<file path="src/rtl/mccoy_instr_feeder.sv">
// mccoy_instr_feeder: small program buffer that stores 6-bit instructions
// and replays them, one per clock, into the core's instruction input.
// Optional feature macro: FEEDER_LOOP_EN. When defined, replay wraps from
// the last stored entry back to entry 0 indefinitely and DONE is never
// entered. Without it, replay stops in DONE after the last entry.
module mccoy_instr_feeder #(
    parameter int         DEPTH      = 8,
    parameter logic [5:0] IDLE_INSTR = 6'b000000
) (
    input  logic       clk,
    input  logic       reset,
    input  logic       wr_en,
    input  logic [5:0] wr_data,
    input  logic       start,
    input  logic       stop,
    input  logic       clear,
    output logic [5:0] instr_out,
    output logic       running,
    output logic       done,
    output logic [4:0] count,
    output logic       overflow
);

    localparam int         IW        = (DEPTH > 1) ? $clog2(DEPTH) : 1;
    localparam logic [4:0] DEPTH_CNT = 5'(DEPTH);

    typedef enum logic [1:0] {
        ST_IDLE,
        ST_RUN,
        ST_DONE
    } state_t;

    state_t         state;
    logic [5:0]     mem [DEPTH];
    logic [IW-1:0]  rd_idx;
    logic           full;
    logic           wr_accept;
    logic           last_idx;
    logic           start_ok;

`ifndef FEEDER_LOOP_EN
    logic           last_sent;
`endif

    // Buffer status, write qualification and replay wrap point.
    // The wrap point compares against count, never DEPTH, so short
    // programs wrap (or finish) at their own length.
    always_comb begin
        full      = (count == DEPTH_CNT);
        wr_accept = (state == ST_IDLE) && wr_en && !clear && !full;
        last_idx  = (5'(rd_idx) == (count - 5'd1));
        start_ok  = start && !stop && !clear && (count != 5'd0);
    end

    // Program storage; not reset, a zero count marks every entry invalid.
    always_ff @(posedge clk) begin
        if (wr_accept) begin
            mem[count[IW-1:0]] <= wr_data;
        end
    end

    // Control FSM with registered instr_out, running and done.
    always_ff @(posedge clk or posedge reset) begin
        if (reset) begin
            state     <= ST_IDLE;
            count     <= 5'd0;
            rd_idx    <= '0;
            overflow  <= 1'b0;
            instr_out <= IDLE_INSTR;
            running   <= 1'b0;
            done      <= 1'b0;
`ifndef FEEDER_LOOP_EN
            last_sent <= 1'b0;
`endif
        end else begin
            case (state)
                ST_IDLE: begin
                    instr_out <= IDLE_INSTR;
                    if (clear) begin
                        count    <= 5'd0;
                        overflow <= 1'b0;
                    end else begin
                        if (wr_en) begin
                            if (full) begin
                                overflow <= 1'b1;
                            end else begin
                                count <= count + 5'd1;
                            end
                        end
                        if (start_ok) begin
                            state   <= ST_RUN;
                            running <= 1'b1;
                            done    <= 1'b0;
                            rd_idx  <= '0;
`ifndef FEEDER_LOOP_EN
                            last_sent <= 1'b0;
`endif
                        end
                    end
                end

                ST_RUN: begin
                    if (stop) begin
                        state     <= ST_IDLE;
                        running   <= 1'b0;
                        done      <= 1'b0;
                        instr_out <= IDLE_INSTR;
                    end else begin
`ifdef FEEDER_LOOP_EN
                        instr_out <= mem[rd_idx];
                        if (last_idx) begin
                            rd_idx <= '0;
                        end else begin
                            rd_idx <= rd_idx + 1'b1;
                        end
`else
                        if (last_sent) begin
                            state     <= ST_DONE;
                            running   <= 1'b0;
                            done      <= 1'b1;
                            instr_out <= IDLE_INSTR;
                            rd_idx    <= '0;
                            last_sent <= 1'b0;
                        end else begin
                            instr_out <= mem[rd_idx];
                            if (last_idx) begin
                                rd_idx    <= '0;
                                last_sent <= 1'b1;
                            end else begin
                                rd_idx <= rd_idx + 1'b1;
                            end
                        end
`endif
                    end
                end

                ST_DONE: begin
                    instr_out <= IDLE_INSTR;
                    if (clear) begin
                        state    <= ST_IDLE;
                        done     <= 1'b0;
                        count    <= 5'd0;
                        overflow <= 1'b0;
                    end else if (start_ok) begin
                        state   <= ST_RUN;
                        running <= 1'b1;
                        done    <= 1'b0;
                        rd_idx  <= '0;
`ifndef FEEDER_LOOP_EN
                        last_sent <= 1'b0;
`endif
                    end
                end

                default: begin
                    state     <= ST_IDLE;
                    running   <= 1'b0;
                    done      <= 1'b0;
                    instr_out <= IDLE_INSTR;
                end
            endcase
        end
    end

endmodule

</file>
<file path="config.mk">
export PLATFORM = ihp-sg13g2
export DESIGN_NAME = mccoy_instr_feeder
export DESIGN_NICKNAME = d
export VERILOG_FILES = /design/src/rtl/mccoy_instr_feeder.sv
export SDC_FILE = /design/constraint.sdc
export NUM_CORES = 1
export LEC_CHECK = 0
export ABC_AREA = 1
export BUFFER_PORTS_ARGS = -buffer_cell sg13g2_buf_2
export CAP_MARGIN = 10
export CORE_MARGIN = 24
export CORE_UTILIZATION = 55
export CTS_BUF_LIST = sg13g2_buf_8
export CTS_CLUSTER_SIZE = 5
export DETAILED_ROUTE_END_ITERATION = 12
export PLACE_DENSITY = 0.79
export SYNTH_ARGS = -nofsm -noshare
export SYNTH_HDL_FRONTEND = slang
export SYNTH_SLANG_ARGS = --single-unit
</file>
<file path="constraint.sdc">
create_clock -name clk -period 3.3 [get_ports clk]
set_clock_uncertainty 0.05 [all_clocks]
set_input_delay 0.99 -clock clk [delete_from_list [all_inputs] [get_ports clk]]
set_output_delay 0.99 -clock clk [all_outputs]
set_load 0.05 [all_outputs]
</file>
==> metrics <==
most common cell in the netlist=nand2_1; Clock Sink Count=68; Tightest Pin Transition=346 ps; Synth Instances=417; largest stage delay on the critical path=roughly 250 ps; Critical Path RT=3360 ps; failing checks=max-fanout violations; synthesized area=6320 µm²; worst-path fanout max=8; Final ANT Viol Nets=0; GPL Wtd Cong=between 0.4 and 0.5; pwr dens=404 nW/µm²; wirelength, routed=11900 µm; Arrival @ worst endpoint=2260 ps; die height=155 µm; worst-case reg-to-reg path depth=9; dpl cells=496; post-synthesis cell type count=22; Commonest cells post-synth=nand2_1 (116), dfrbpq_1 (68), nand3_1 (37); GRT Overall Usage=7.07%; Hold Buf Count CTS=0; Synth top area share=52.7%; pin count of the biggest net entering global routing=17; CTS tree=done; vias in the first global route=between 2000 and 3000; Final Non-Filler Cells=approximately 530; Setup CP Type=primary input to flip-flop; Post-route DRC=0; worst skew pair latency=230 ps; sequential fraction of the synthesis area=52.7%; crit path time final=about 2200 ps; drt wl/cell=22.6 µm; maxcap violations=0; CP top delay family=simple AND/OR/NAND/NOR gates; Final setup viols=0; clock slew at reported path FFs=30 ps; Initial Util=roughly 58%; Die Wd=155 µm; Root Driver=buf_8; Seq cells post-synth=68; via/cell ratio=about 6; Hold Path Cell Cnt=2; post-CTS setup buffer count=0; number of vias in the routed layout=slightly above 3000; fmax=453 MHz; worst r2r src=count[0]$_DFFE_PP0P_; Area contributors post-synth=dfrbpq_1 (53%), nand2_1 (13%), nand4_1 (5.5%), nand3_1 (5.3%), nand2b_1 (4.3%); DRT iter0 DRCs=240; Final Max Tran Viols=0; Critical Path End Type=flip-flop; Hold Crit Start=mem[4][3]$_DFFE_PP_; post-synth top area cell=dfrbpq_1; Sum Neg Setup Slack=0 ps; cell mode on critical path=nor2_2; Post-synth top flop=dfrbpq_1; final instance area=7320 µm²; VDD IR max=about 0.0071 V; row count=27; IO Count=26; PortBufs=25; leakage=0.262 µW; worst hold path type=flip-flop to flip-flop; status=finished, violations left; post-layout util=around 67%; post-CTS sizing=0; CP bufs+invs=4; first-pass GRT wire length=18900 µm; ant diodes=0; Yosys Warn Count=1; slowest CP cell=nand3_1; Num CTS Buffers=17; CP Cell Sequence=buf_2 -> nor2_2 -> inv_2 -> nor2_2 -> o21ai_1 -> nor2_2 -> buf_1 -> buf_1 -> nand3_1 -> nand2_1 -> nand2_1; number of nets in the layout=roughly 530; die footprint=24100 µm²; DP HPWL=between 9000 and 10000 µm; area of the multi-input gates=about 2600 µm²; total core area=about 11000 µm²; number of H-tree levels=4; slew margin rel.=86.2%; final hold vios=0; # Taps=0; period utilisation layout=66.8%; Hold EP=mem[4][3]$_DFFE_PP_; worst reg2reg setup slack=1670 ps; Seq. cell area=roughly 3300 µm²; initial antenna violation count=0; Fin Hold WS=234 ps; fillcell total=between 500 and 600; share of layout cells above drive strength 1=9.14%; Placed Area=6850 µm²; Max Root-Sink Buffers=2; Initial DRT Pass Iterations=6; Layout area overhead=15.8%; critical path startpoint category=primary input; GRT overflow=0; r2r endpoint=mem[1][1]$_DFFE_PP_; RSZ-0062 raised after global routing=false; Avg Cell Area, Syn=15.2 µm²; max-fanout violation count=1
layout by cell type (no fill, tap or decap):
master	count
a21oi_1	14
buf_8	17
o21ai_1	25
nor2_2	3
inv_2	2
buf_1	28
nand2b_1	30
nand4_1	32
and3_1	6
nor3_1	4
dfrbpq_1	68
buf_2	25
a22oi_1	6
xnor2_1	4
nor2b_1	1
tiehi	48
nor2_1	20
nand3_1	37
inv_4	1
nand2_1	116
inv_1	38
sequential cells by signal, summed over array words and instances (netlist names):
name       cells
overflow       1
rd_idx         3
mem           48
last_sent      1
state          2
done           1
count          5
running        1
instr_out      6
power breakdown:
group	internal [µW]	total [µW]	switching, µW
Combinational	272	786	514
Sequential	1450	1550	96.4
Clock	385	621	236
Total	2110	2960	847
per-layer routing:
metal | routed length (µm) | track usage (%) | vias up
Metal2 | 6130 | 18.5 | 1323
Metal5 | 70 | 0 | -
Metal1 | - | - | 1601
Metal3 | 4980 | 10.7 | 138
Metal4 | 694 | 0 | 9
worst reg2reg max path, stage by stage (launching register included):
cell      delay, ps
dfrbpq_1        260
nor2_1          110
nand3_1          80
o21ai_1         100
nor2_2          160
buf_1           170
buf_1           180
nand3_1         250
nand2_1          90
nand2_1          60
cell type report:
type | count | area share (%)
multi-input combinational | 298 | 35.2
inverter | 29 | 2.28
timing repair buffer | 53 | 5.88
sequential | 68 | 45.5
tie | 48 | 4.76
clock inverter | 12 | 0.893
clock buffer | 17 | 5.48
worst max path at each step:
stage	slack (ps)	cells past startpoint	from	endpoint
global route	930	11	clear	mem[1][1]$_DFFE_PP_
floorplan	1430	9	clear	mem[2][0]$_DFFE_PP_
CTS	1110	11	clear	mem[1][1]$_DFFE_PP_
global placement	940	11	clear	mem[2][2]$_DFFE_PP_
detailed placement	880	11	clear	mem[1][3]$_DFFE_PP_
finish	1090	11	clear	mem[1][1]$_DFFE_PP_
kinds of logic after synthesis:
kind of cell / synth area share, %
AND/OR/NAND/NOR: 33.2
buffers and inverters: 6.43
AO/OA/AOI/OAI: 6.63
other: 0.115
flip-flops: 52.7
XOR/XNOR: 0.919
through the flow:
step | setup slack, ps | power [µW]
5_1_grt | 932 | 3120
3_3_place_gp | 942 | 2320
4_1_cts | 1110 | 2970
2_1_floorplan | 1430 | 2130
3_5_place_dp | 880 | 2340
6_report | 1090 | 2960
(Power assumes the default switching activity.)
